File: src/rtl/gc_dispatch_if.sv
// Fork, index request/grant and end-report signals between a parent core, N_CORE
// worker cores and the gc_dispatch global-counter dispatcher.
interface gc_dispatch_if #(
    parameter int unsigned N_CORE   = 4,
    parameter int unsigned GC_WIDTH = 32,
    parameter int unsigned GD_WIDTH = 32
);
    logic                       fork_valid;
    logic                       fork_ready;
    logic [GC_WIDTH-1:0]        fork_gc;
    logic [GD_WIDTH-1:0]        fork_gd;
    logic [GC_WIDTH-1:0]        fork_limit;
    logic [N_CORE-1:0]          req_valid;
    logic [N_CORE-1:0]          req_ready;
    logic [N_CORE-1:0]          gnt_valid;
    logic [N_CORE*GC_WIDTH-1:0] gnt_gc;
    logic [N_CORE-1:0]          gnt_exh;
    logic [N_CORE-1:0]          core_end;
    logic                       busy;
    logic                       join_done;

    modport master (
        output fork_valid, fork_gc, fork_gd, fork_limit, req_valid, core_end,
        input  fork_ready, req_ready, gnt_valid, gnt_gc, gnt_exh, busy, join_done
    );

    modport slave (
        input  fork_valid, fork_gc, fork_gd, fork_limit, req_valid, core_end,
        output fork_ready, req_ready, gnt_valid, gnt_gc, gnt_exh, busy, join_done
    );
endinterface

File: src/rtl/gc_dispatch.sv
// Global-counter loop dispatcher: hands unique iteration indices to N_CORE cores and
// signals loop join. Define GC_LIMIT_EN to compile in bound checking and gnt_exh.
module gc_dispatch #(
    parameter int unsigned N_CORE   = 4,
    parameter int unsigned GC_WIDTH = 32,
    parameter int unsigned GD_WIDTH = 32
) (
    input logic          clk,
    input logic          rst_n,
    gc_dispatch_if.slave bus
);
    typedef enum logic [0:0] {StIdle, StRun} state_e;

    state_e                     state_q;
    logic [GC_WIDTH-1:0]        gc_q;
    logic [GC_WIDTH-1:0]        gd_q;
    logic [N_CORE-1:0]          end_seen_q;
    logic [N_CORE-1:0]          gnt_valid_q;
    logic [N_CORE-1:0]          gnt_exh_q;
    logic [N_CORE*GC_WIDTH-1:0] gnt_gc_q;
    logic                       join_done_q;

    logic                       run;
    logic [N_CORE-1:0]          accept;
    logic                       all_ended;
    logic [GC_WIDTH-1:0]        fork_gd_ext;
    logic [N_CORE*GC_WIDTH-1:0] grant_idx;
    logic [N_CORE*GC_WIDTH-1:0] grant_gc;
    logic [N_CORE-1:0]          grant_exh;
    logic [GC_WIDTH-1:0]        gc_next;
    logic [GC_WIDTH-1:0]        gc_d;

    assign run         = (state_q == StRun);
    assign accept      = run ? bus.req_valid : '0;
    assign all_ended   = &(end_seen_q | bus.core_end);
    assign fork_gd_ext = GC_WIDTH'($signed(bus.fork_gd));

    // Prefix-sum chain: each accepted lower-index core pushes the base by one stride.
    always_comb begin
        logic [GC_WIDTH-1:0] acc;
        acc       = gc_q;
        grant_idx = '0;
        grant_gc  = '0;
        for (int i = 0; i < N_CORE; i++) begin
            grant_idx[i*GC_WIDTH +: GC_WIDTH] = acc;
            if (accept[i]) begin
                grant_gc[i*GC_WIDTH +: GC_WIDTH] = acc;
                acc = acc + gd_q;
            end
        end
        gc_next = acc;
    end

`ifdef GC_LIMIT_EN
    logic [GC_WIDTH-1:0] limit_q;
    logic                exh_q;
    logic                gd_neg;
    logic                gd_pos;
    logic [N_CORE-1:0]   oor;

    assign gd_neg = gd_q[GC_WIDTH-1];
    assign gd_pos = !gd_neg && (gd_q != '0);

    always_comb begin
        oor = '0;
        for (int i = 0; i < N_CORE; i++) begin
            oor[i] = (gd_pos && ($signed(grant_idx[i*GC_WIDTH +: GC_WIDTH]) >= $signed(limit_q)))
                  || (gd_neg && ($signed(grant_idx[i*GC_WIDTH +: GC_WIDTH]) <= $signed(limit_q)));
        end
    end

    assign grant_exh = {N_CORE{exh_q}} | oor;
    // Once exhausted the counter freezes; the exhausting cycle itself still advances it.
    assign gc_d      = exh_q ? gc_q : gc_next;
`else
    logic unused_limit;

    assign unused_limit = ^bus.fork_limit;
    assign grant_exh    = '0;
    assign gc_d         = gc_next;
`endif

    always_ff @(posedge clk or negedge rst_n) begin
        if (!rst_n) begin
            state_q     <= StIdle;
            gc_q        <= '0;
            gd_q        <= '0;
            end_seen_q  <= '0;
            gnt_valid_q <= '0;
            gnt_gc_q    <= '0;
            gnt_exh_q   <= '0;
            join_done_q <= 1'b0;
`ifdef GC_LIMIT_EN
            limit_q     <= '0;
            exh_q       <= 1'b0;
`endif
        end else begin
            gnt_valid_q <= accept;
            gnt_gc_q    <= grant_gc;
            gnt_exh_q   <= accept & grant_exh;
            join_done_q <= 1'b0;
            unique case (state_q)
                StIdle: begin
                    if (bus.fork_valid) begin
                        state_q    <= StRun;
                        gc_q       <= bus.fork_gc;
                        gd_q       <= fork_gd_ext;
                        end_seen_q <= '0;
`ifdef GC_LIMIT_EN
                        limit_q    <= bus.fork_limit;
                        exh_q      <= 1'b0;
`endif
                    end
                end
                StRun: begin
                    gc_q <= gc_d;
`ifdef GC_LIMIT_EN
                    exh_q <= exh_q | (|(accept & oor));
`endif
                    if (all_ended) begin
                        state_q     <= StIdle;
                        end_seen_q  <= '0;
                        join_done_q <= 1'b1;
                    end else begin
                        end_seen_q <= end_seen_q | bus.core_end;
                    end
                end
                default: state_q <= StIdle;
            endcase
        end
    end

    assign bus.fork_ready = !run;
    assign bus.req_ready  = {N_CORE{run}};
    assign bus.gnt_valid  = gnt_valid_q;
    assign bus.gnt_gc     = gnt_gc_q;
    assign bus.gnt_exh    = gnt_exh_q;
    assign bus.busy       = run;
    assign bus.join_done  = join_done_q;
endmodule

File: src/flat_wrapper.sv
// flat-port wrapper written by rule: the top's interface ports become plain ports
module gc_dispatch_flat 
#(
    parameter int unsigned N_CORE   = 4,
    parameter int unsigned GC_WIDTH = 32,
    parameter int unsigned GD_WIDTH = 32
)
  (clk, rst_n, bus_fork_valid, bus_fork_gc, bus_fork_gd, bus_fork_limit, bus_req_valid, bus_core_end, bus_fork_ready, bus_req_ready, bus_gnt_valid, bus_gnt_gc, bus_gnt_exh, bus_busy, bus_join_done);
  gc_dispatch_if #(.N_CORE(N_CORE), .GC_WIDTH(GC_WIDTH), .GD_WIDTH(GD_WIDTH)) bus_i ();
  input logic clk;
  input logic rst_n;
  input wire logic [$bits(bus_i.fork_valid)-1:0] bus_fork_valid;
  input wire logic [$bits(bus_i.fork_gc)-1:0] bus_fork_gc;
  input wire logic [$bits(bus_i.fork_gd)-1:0] bus_fork_gd;
  input wire logic [$bits(bus_i.fork_limit)-1:0] bus_fork_limit;
  input wire logic [$bits(bus_i.req_valid)-1:0] bus_req_valid;
  input wire logic [$bits(bus_i.core_end)-1:0] bus_core_end;
  output wire logic [$bits(bus_i.fork_ready)-1:0] bus_fork_ready;
  output wire logic [$bits(bus_i.req_ready)-1:0] bus_req_ready;
  output wire logic [$bits(bus_i.gnt_valid)-1:0] bus_gnt_valid;
  output wire logic [$bits(bus_i.gnt_gc)-1:0] bus_gnt_gc;
  output wire logic [$bits(bus_i.gnt_exh)-1:0] bus_gnt_exh;
  output wire logic [$bits(bus_i.busy)-1:0] bus_busy;
  output wire logic [$bits(bus_i.join_done)-1:0] bus_join_done;
  assign bus_i.fork_valid = bus_fork_valid;
  assign bus_i.fork_gc = bus_fork_gc;
  assign bus_i.fork_gd = bus_fork_gd;
  assign bus_i.fork_limit = bus_fork_limit;
  assign bus_i.req_valid = bus_req_valid;
  assign bus_i.core_end = bus_core_end;
  assign bus_fork_ready = bus_i.fork_ready;
  assign bus_req_ready = bus_i.req_ready;
  assign bus_gnt_valid = bus_i.gnt_valid;
  assign bus_gnt_gc = bus_i.gnt_gc;
  assign bus_gnt_exh = bus_i.gnt_exh;
  assign bus_busy = bus_i.busy;
  assign bus_join_done = bus_i.join_done;
  gc_dispatch #(.N_CORE(N_CORE), .GC_WIDTH(GC_WIDTH), .GD_WIDTH(GD_WIDTH)) u_core (.clk(clk), .rst_n(rst_n), .bus(bus_i));
endmodule
File: config.mk
export PLATFORM = asap7
export DESIGN_NAME = gc_dispatch_flat
export DESIGN_NICKNAME = d
export VERILOG_FILES = /design/src/rtl/gc_dispatch_if.sv /design/src/rtl/gc_dispatch.sv /design/src/flat_wrapper.sv
export SDC_FILE = /design/constraint.sdc
export NUM_CORES = 1
export LEC_CHECK = 0
export ABC_AREA = 1
export BUFFER_PORTS_ARGS = -buffer_cell BUFx2_ASAP7_75t_R
export CAP_MARGIN = 20
export CORE_UTILIZATION = 55
export CORNER = WC
export CTS_CLUSTER_SIZE = 8
export DETAILED_ROUTE_END_ITERATION = 7
export PLACE_DENSITY_LB_ADDON = 0.2
export RECOVER_POWER = 50
export SETUP_SLACK_MARGIN = 2.0
export SYNTH_ARGS = -nofsm -noshare
export SYNTH_HDL_FRONTEND = slang
export SYNTH_SLANG_ARGS = --single-unit
File: constraint.sdc
# times in ps, capacitances in fF
create_clock -name clk -period 1650 [get_ports clk]
set_input_delay 330 -clock clk [delete_from_list [all_inputs] [get_ports clk]]
set_output_delay 330 -clock clk [all_outputs]
set_load 2 [all_outputs]
---- Word-level counts from Yosys, hierarchy flattened ----
Cells that the tools add are included.
storage, ports and cells
  flip-flop bits (word level) ............. 202
  input port bits ......................... 107
  output and inout bits ................... 143
  logic and storage cells ................. 36
cells by class
  add/subtract/negate cells ............... 4
  equal/unequal tests ..................... 1
  multiplexer cells ....................... 19
  bitwise operators ....................... 2
  reductions and logical operators ........ 3
operators with widths
  kind                                          number
  32-bit two-way mux                            9
  32-bit adder                                  4
  32-bit case mux with 2 select lines           1
  4-bit two-way mux                             3
  4-bit case mux with 2 select lines            1
  1-bit two-way mux                             4
  4-bit OR                                      1
  4-bit AND reduction                           1
  2-bit inequality test, second input constant  1
  1-bit case mux with 2 select lines            1
  2-bit AND reduction                           1
  1-bit zero test                               1
  1-bit NOT                                     1

---- Logic depth before layout (Yosys ltp) ----
Gate-level depths: netlist of run 1.
  depth after elaboration ................. 9
  depth in mapped cells ................... 45
  depth with buffers taken out ............ 40

---- Least setup slack after synthesis of run 1 ----
No wires, ideal clock.
  path kind ............................... input port to flip-flop
  from .................................... input bus_req_valid[0]
  to ...................................... register u_core.gc_q[24]
  setup time .............................. 36.5 ps
  arrival ................................. 1816.2 ps
  setup slack ............................. -202.7 ps
  stages .................................. 43
  path buffers ............................ 5
  path through ............................ AND2x2 -> BUFx3 -> INVx1 -> BUFx3 -> BUFx2 -> BUFx2 -> NOR2x1 -> AO22x1 -> NAND2x1 -> FAx1 -> INVx1 -> FAx1 -> NOR2x1 -> AO21x1 -> BUFx2 -> FAx1 -> FAx1 -> INVx1 -> [7 not listed] -> INVx1 -> OAI21x1 -> AOI21x1 -> OAI21x1 -> AOI21x1 -> NOR2x1 -> OAI21x1 -> OAI21x1 -> NAND2x1 -> OAI21x1 -> NAND2x1 -> AOI21x1 -> OAI21x1 -> NOR2x1 -> AO21x1 -> OAI21x1 -> NOR2x1 -> OAI21x1
on the way
  cells in the longest elaborated chain, start to end .. 9
ends and longest elaborated chain
  element                                  line                RTL
  start, declared                          flat_wrapper.sv:16  input wire logic [$bits(bus_i.req_valid)-1:0] bus_req_valid;
  4-bit two-way mux (*)                    gc_dispatch.sv:34   assign accept = run ? bus.req_valid : '0;
  32-bit two-way mux (*)                   gc_dispatch.sv:46   if (accept[i]) begin
  32-bit adder                             gc_dispatch.sv:48   acc = acc + gd_q;
  32-bit two-way mux (*)                   gc_dispatch.sv:46
  32-bit adder                             gc_dispatch.sv:48
  32-bit two-way mux (*)                   gc_dispatch.sv:46
  32-bit adder                             gc_dispatch.sv:48
  32-bit two-way mux (*)                   gc_dispatch.sv:46
  32-bit case mux with 2 select lines (*)  gc_dispatch.sv:102  unique case (state_q)
  end signal, assigned                     gc_dispatch.sv:106  gc_q <= bus.fork_gc;
  end signal, assigned                     gc_dispatch.sv:116  gc_q <= gc_d;
  end, declared                            gc_dispatch.sv:15   logic [GC_WIDTH-1:0] gc_q;
Every way passes the cells marked *; elsewhere a longest branch is shown, timed or not.
A chain may end at the register's enable or synchronous reset.

---- Worst setup path after layout of run 1 ----
Ends and elaborated chain as after synthesis.

==> impl_summary.log, run 1 <==
INFO  metric syn-cell-area = 323 um^2
INFO  metric synth_top_cell_by_area = DFFASRHQNx1_ASAP7_75t_R
INFO  metric ioPinCount = 250
INFO  metric hold_path_class = reg2reg
INFO  metric ys_types = 41
INFO  metric share_of_the_synthesized_area_in_the_top_cell_type = 23.7%
INFO  metric antenna_cells_inserted = 0
INFO  metric drive_above_1_share = 25.3%
INFO  metric hold_violations = 0
INFO  metric worst_slack = 44.5 ps
INFO  metric finalClockSkew = 15.6 ps
INFO  metric r2r_end = u_core.gc_q[31]$_DFFE_PN0P_
INFO  metric clock_root_buffer = BUFx8_ASAP7_75t_R
INFO  metric syn-mean-instance-area = 0.114 um^2
INFO  metric firstDrtPassIters = 4
INFO  metric post-route-min-period = 1606 ps
INFO  metric status = finished, violations left
INFO  metric critical_path.max_stage_delay = 78 ps
INFO  metric cts_hold_buf = 0
INFO  metric cp.required = 1751 ps
INFO  metric ys_async_sr_fraction = 100%
INFO  metric path_class = in2reg
INFO  metric final_min_period_over_clock_period = 97.3%
INFO  metric cts_num_sinks = 202
INFO  metric dieHeight = 26.2 um
INFO  metric finalSetupViolations = 0
INFO  metric post_synth_inst_count = 2829
INFO  metric worst_path_most_repeated_cell = OAI21x1_ASAP7_75t_R
INFO  metric worstHoldEndpoint = u_core.end_seen_q[1]$_DFFE_PN0P_
INFO  metric area_delta_synth_final = 15.1%
INFO  metric crit_path_top_delay_cell = FAx1_ASAP7_75t_R
INFO  metric avgRoutedWirePerCell = 2.37 um
INFO  metric congestion_overflow_gr = 0
INFO  metric numCtsBuffers = 29
INFO  metric critPathLaunchType = primary input
INFO  metric arrival = 1707 ps
INFO  metric preCtsSetupSlack = -71.4 ps
INFO  metric dp_hpwl = 6950 um
INFO  metric via_count = 26.3k
INFO  metric drv.max_cap_violation_count = 0
INFO  metric timing_worst_slew_pin_value = 481 ps
INFO  metric fin_util = 64.0%
INFO  metric synth_seq_cells = 202
INFO  metric yosys_most_used_dff = DFFASRHQNx1_ASAP7_75t_R
INFO  metric die_area = 689 um^2
INFO  metric clk_path_buf_depth = 3
INFO  metric floorplan.die.width = 26.2 um
INFO  metric violated_checks = max-slew violations
INFO  metric synth.top_cells.by_count = INVx1_ASAP7_75t_R, NOR2x1_ASAP7_75t_R, NAND2x1_ASAP7_75t_R, OAI21x1_ASAP7_75t_R, AOI21x1_ASAP7_75t_R
INFO  metric fp-row-count = 89
INFO  metric ys_warns = 1
INFO  metric grt_use_total = 14.7%
INFO  metric critPathMaxFanout = 46
INFO  metric grt_start_max_net_pins = 71
INFO  metric drt-initial-drc-count = 392
INFO  metric detail_route.drc_violations = 0
INFO  metric cts.clk_slew.worst_paths = 16 ps
INFO  metric slew_violations = 231
INFO  metric globalplace.congestion = 0.646
INFO  metric grt_pass1_wl = 13000 um
INFO  metric antenna_left = 0
INFO  metric drt_wl_total = 8550 um
INFO  metric critical_path.startpoint = bus_req_valid[0]
INFO  metric viasPerCell = 7.30
INFO  metric ys_seq_area_share = 23.7%
INFO  metric ff2ff_setup_slack = 84 ps
INFO  metric cts_max_level = 1
INFO  metric fmax = 0.623 GHz
INFO  metric worst_slew_margin_rel = -50.4%
INFO  metric number_of_cells_traversed_by_the_worst_register_to_register_path = 36
INFO  metric whs_path_depth = 2
INFO  metric yosysMostFrequentCell = INVx1_ASAP7_75t_R
INFO  metric clock_latency = 144 ps
INFO  metric rr_startpoint = u_core.gc_q[0]$_DFFE_PN0P_
INFO  metric rsz0062_at_grt = no
INFO  metric final_nets = 3540
INFO  metric clock_tree_from_tritoncts = built
INFO  metric initial_core_util = 55.6%
INFO  metric core = 581 um^2
INFO  metric critPathCaptureType = register
INFO  metric hold_path.startpoint = u_core.end_seen_q[1]$_DFFE_PN0P_
INFO  metric numPortBuffers = 213
INFO  metric synth_area_leaders = DFFASRHQNx1_ASAP7_75t_R, OAI21x1_ASAP7_75t_R, NOR2x1_ASAP7_75t_R
INFO  metric first_global_vias = 23.8k
[timing repair]
action / in CTS / in global routing
setup endpoints to repair: 0 / 6
gates resized for setup: 0 / 2
setup buffers: 0 / 3
[routing by layer]
| layer | wire, um | track usage, % | vias up |
|---|---|---|---|
| M7 | 0 | 0 | - |
| M6 | 0 | 0 | 0 |
| M5 | 190 | 2.10 | 2 |
| M4 | 1210 | 4.17 | 205 |
| M3 | 3970 | 28.5 | 1944 |
| M2 | 3180 | 37.0 | 14300 |
| M1 | - | - | 9862 |
[worst max-delay path: cells and delay by family]
| family | cells | cell delay, ps |
|---|---|---|
| adders and majority gates | 4 | 179 |
| AOI/OAI and AO/OA | 15 | 451 |
| buffers and inverters | 7 | 295 |
| and+or+nand+nor | 11 | 372 |
[area by class of cell]
class,instances,area [um^2]
multi-input combinational,1982,213
sequential,202,76.6
tap,178,5.19
tie,206,9.01
timing repair buffer,484,35.9
fill,3246,209
clock inverter,2,0.248
clock buffer,29,8.86
inverter,516,23.2
[registers in the layout (all words and copies together), names as in the netlist]
register              flops
u_core.bus.gnt_valid      4
u_core.gc_q              32
u_core.bus.gnt_gc       128
u_core.bus.busy           1
u_core.end_seen_q         4
u_core.bus.join_done      1
u_core.gd_q              32
[worst max path at each step]
stage,to,slack [ps],depth (start not counted)
3_5_place_dp,u_core.gc_q[24]$_DFFE_PN0P_,-71,37
4_1_cts,u_core.gc_q[31]$_DFFE_PN0P_,62,37
5_1_grt,u_core.gc_q[30]$_DFFE_PN0P_,11,37
2_1_floorplan,u_core.gc_q[24]$_DFFE_PN0P_,-62,43
6_report,u_core.gc_q[24]$_DFFE_PN0P_,44,37
3_3_place_gp,u_core.gc_q[24]$_DFFE_PN0P_,-54,37
[per-stage QoR]
step / hold WS, ps / std cells / cell area, um^2 / setup TNS, ps
detailed placement: 106 / 3565 / 363 / -664
global placement: 106 / 3565 / 363 / -426
CTS: 107 / 3596 / 372 / 0
global route: 110 / 3599 / 372 / 0
finish: 108 / 3599 / 372 / 0
floorplan: 95.8 / 3033 / 333 / -278
[cells in the final DEF (no fill, tap or decap), types with 18 or more instances in the layout]
master	instances
AOI21x1_ASAP7_75t_R	289
DFFASRHQNx1_ASAP7_75t_R	202
TIEHIx1_ASAP7_75t_R	202
OAI21x1_ASAP7_75t_R	301
INVx1_ASAP7_75t_R	490
AO21x1_ASAP7_75t_R	104
XNOR2x2_ASAP7_75t_R	27
OA21x2_ASAP7_75t_R	35
AND3x1_ASAP7_75t_R	92
XOR2x2_ASAP7_75t_R	83
NOR3x1_ASAP7_75t_R	39
NOR2x1_ASAP7_75t_R	396
AND2x2_ASAP7_75t_R	107
BUFx16f_ASAP7_75t_R	26
MAJx2_ASAP7_75t_R	22
BUFx2_ASAP7_75t_R	465
AO221x1_ASAP7_75t_R	18
NAND3x1_ASAP7_75t_R	63
NAND2x1_ASAP7_75t_R	324
[kinds of logic after synthesis]
kind of cell / synth area share [%]
xor+xnor: 5.45
flops: 23.7
simple gates: 31.5
other cells: 0.0270
compound gates: 27.2
fa+ha+maj: 1.65
buf+inv: 10.4
Power of run 1 is not shown: default switching activity piles up to over one toggle a cycle in this logic, so the estimate is an artifact.
==> inputs of run 2 (changes only) <==
- PLACE_DENSITY: default -> 0.91
- PLACE_DENSITY_LB_ADDON: 0.2 -> default
==> impl_summary.log, run 2 (same netlist as run 1, synthesis figures left out) <==
INFO  metric status = finished, violations left
INFO  metric rr_startpoint = u_core.gc_q[0]$_DFFE_PN0P_
INFO  metric arrival = 1683 ps (-24 ps)
INFO  metric antenna_cells_inserted = 0 (unchanged)
INFO  metric final_nets = 3480 (-1.7%)
INFO  metric number_of_cells_traversed_by_the_worst_register_to_register_path = 37 (+2.8%)
INFO  metric ioPinCount = 250 (unchanged)
INFO  metric worst_path_most_repeated_cell = OAI21x1_ASAP7_75t_R
INFO  metric largest_register_ff_count = 128 (unchanged)
INFO  metric fmax = 0.632 GHz (+1.4%)
INFO  metric clock_root_buffer = BUFx8_ASAP7_75t_R
INFO  metric grt_use_total = 13.8% (-0.87 points)
INFO  metric cp.required = 1750 ps (-2 ps)
INFO  metric violated_checks = max-slew violations
INFO  metric firstDrtPassIters = 4 (unchanged)
INFO  metric grt_start_max_net_pins = 86 (+21%)
INFO  metric final-instance-count-excl-fill = 3539 (-1.7%)
INFO  metric cts_hold_buf = 0 (unchanged)
INFO  metric die_area = 689 um^2 (unchanged)
INFO  metric layout_commonest_cell = INVx1_ASAP7_75t_R
INFO  metric cts_max_level = 1 (unchanged)
INFO  metric critical_path.startpoint = bus_req_valid[0]
INFO  metric critPathCaptureType = register
INFO  metric fp-row-count = 89 (unchanged)
INFO  metric numPortBuffers = 213 (unchanged)
INFO  metric congestion_overflow_gr = 0 (unchanged)
INFO  metric first_global_vias = 23.1k (-3.0%)
INFO  metric viasPerCell = 7.34 (+0.55%)
INFO  metric antenna_left = 0 (unchanged)
INFO  metric clk_path_buf_depth = 3 (unchanged)
INFO  metric initial_core_util = 55.6% (unchanged)
INFO  metric finalHoldWorstSlack = 108 ps (+0.378 ps)
INFO  metric rsz0062_at_grt = no
INFO  metric slew_violations = 251 (+8.7%)
INFO  metric ff2ff_setup_slack = 104 ps (+21 ps)
INFO  metric critPathMaxFanout = 4 (-91%)
INFO  metric drt_wl_total = 8050 um (-5.9%)
INFO  metric endpoint = u_core.gc_q[24]$_DFFE_PN0P_
INFO  metric area_delta_synth_final = 13.8%
INFO  metric timing_worst_slew_pin_value = 570 ps (+88.2 ps)
INFO  metric hold_violations = 0 (unchanged)
INFO  metric globalplace.congestion = 0.638 (-1.1%)
INFO  metric via_count = 26.0k (-1.1%)
INFO  metric drive_above_1_share = 23.9% (-1.3 points)
INFO  metric finalClockSkew = 18.7 ps (+3.09 ps)
INFO  metric dieHeight = 26.2 um (unchanged)
INFO  metric finalSetupTns = 0 ps (unchanged)
INFO  metric hold_path.startpoint = u_core.end_seen_q[3]$_DFFE_PN0P_
INFO  metric hold_path_class = reg2reg
INFO  metric path_class = in2reg
INFO  metric worst_slew_margin_rel = -78.0% (-28 points)
INFO  metric drv.max_cap_violation_count = 0 (unchanged)
INFO  metric dp_hpwl = 6550 um (-5.7%)
INFO  metric clock_tree_from_tritoncts = built
INFO  metric critPathLaunchType = primary input
INFO  metric numCtsBuffers = 29 (unchanged)
INFO  metric layout.cells.most_common_list = INVx1_ASAP7_75t_R, BUFx2_ASAP7_75t_R, NOR2x1_ASAP7_75t_R
INFO  metric cts_num_sinks = 202 (unchanged)
INFO  metric clock_latency = 147 ps (+3 ps)
INFO  metric post-route-min-period = 1583 ps (-22.1 ps)
INFO  metric final_min_period_over_clock_period = 96.0% (-1.3 points)
INFO  metric numPlacedInstances = 3507 (-1.6%)
INFO  metric drt-initial-drc-count = 527 (+34%)
INFO  metric avgRoutedWirePerCell = 2.27 um (-4.3%)
INFO  metric critical_path.max_stage_delay = 104 ps (+26 ps)
INFO  metric cts.clk_slew.worst_paths = 16 ps (about the same)
INFO  metric r2r_end = u_core.gc_q[24]$_DFFE_PN0P_
INFO  metric detail_route.drc_violations = 0 (unchanged)
INFO  metric core = 581 um^2 (unchanged)
INFO  metric floorplan.die.width = 26.2 um (unchanged)
INFO  metric finalSetupViolations = 0 (unchanged)
INFO  metric fill_cells = 2795 (-14%)
INFO  metric grt_pass1_wl = 12300 um (-5.5%)
INFO  metric fin_util = 63.3% (-0.72 points)
INFO  metric crit_path_top_delay_cell = FAx1_ASAP7_75t_R
## run 2: final cells by class
| class | count | area [um^2] | share of cell area [%] |
|---|---|---|---|
| multi-input cells | 1982 | 213 | 57.9 |
| flip-flops and latches | 202 | 76.6 | 20.8 |
| repair buffers | 424 | 31.8 | 8.64 |
| inverters | 516 | 23.2 | 6.31 |
| tie cells | 206 | 9.01 | 2.45 |
| clock buffers | 29 | 8.86 | 2.41 |
| well taps | 178 | 5.19 | 1.41 |
| clock inverters | 2 | 0.248 | 0.0673 |
## run 2: what timing repair did
| action | in CTS | in global routing |
|---|---|---|
| setup buffers | 0 | 1 |
| gates resized for setup | 0 | 0 |
| setup endpoints to repair | 0 | 7 |
## run 2: how the worst min path moves through the flow
stage	to	slack (ps)	cells past startpoint
floorplan	u_core.gc_q[27]$_DFFE_PN0P_	96	1
global placement	u_core.end_seen_q[3]$_DFFE_PN0P_	106	2
detailed placement	u_core.end_seen_q[3]$_DFFE_PN0P_	108	2
CTS	u_core.end_seen_q[3]$_DFFE_PN0P_	108	2
global route	u_core.end_seen_q[3]$_DFFE_PN0P_	115	2
finish	u_core.end_seen_q[3]$_DFFE_PN0P_	108	2
## run 2: metrics by stage
stage               setup WS [ps]  cell area, um^2
floorplan                   -61.6              333
global placement            -18.8              359
detailed placement          -47.0              359
CTS                          53.6              368
global route                 11.8              368
finish                       66.6              368
## run 2: layer usage
layer  wire [um]  track usage, %  vias up
M7             0               0        -
M4          1300            3.75      209
M2          2780            34.5    13900
M6             3               0        0
M1             -               -     9742
M5           191            2.30        4
M3          3770            26.9     2155
## run 2: worst max-delay path: cells and delay by family
| kind | cells | cell delay [ps] |
|---|---|---|
| AOI/OAI and AO/OA | 15 | 448 |
| adders and majority gates | 7 | 407 |
| and+or+nand+nor | 10 | 272 |
| buffers and inverters | 7 | 220 |
Power of run 2 is left out for the same reason.
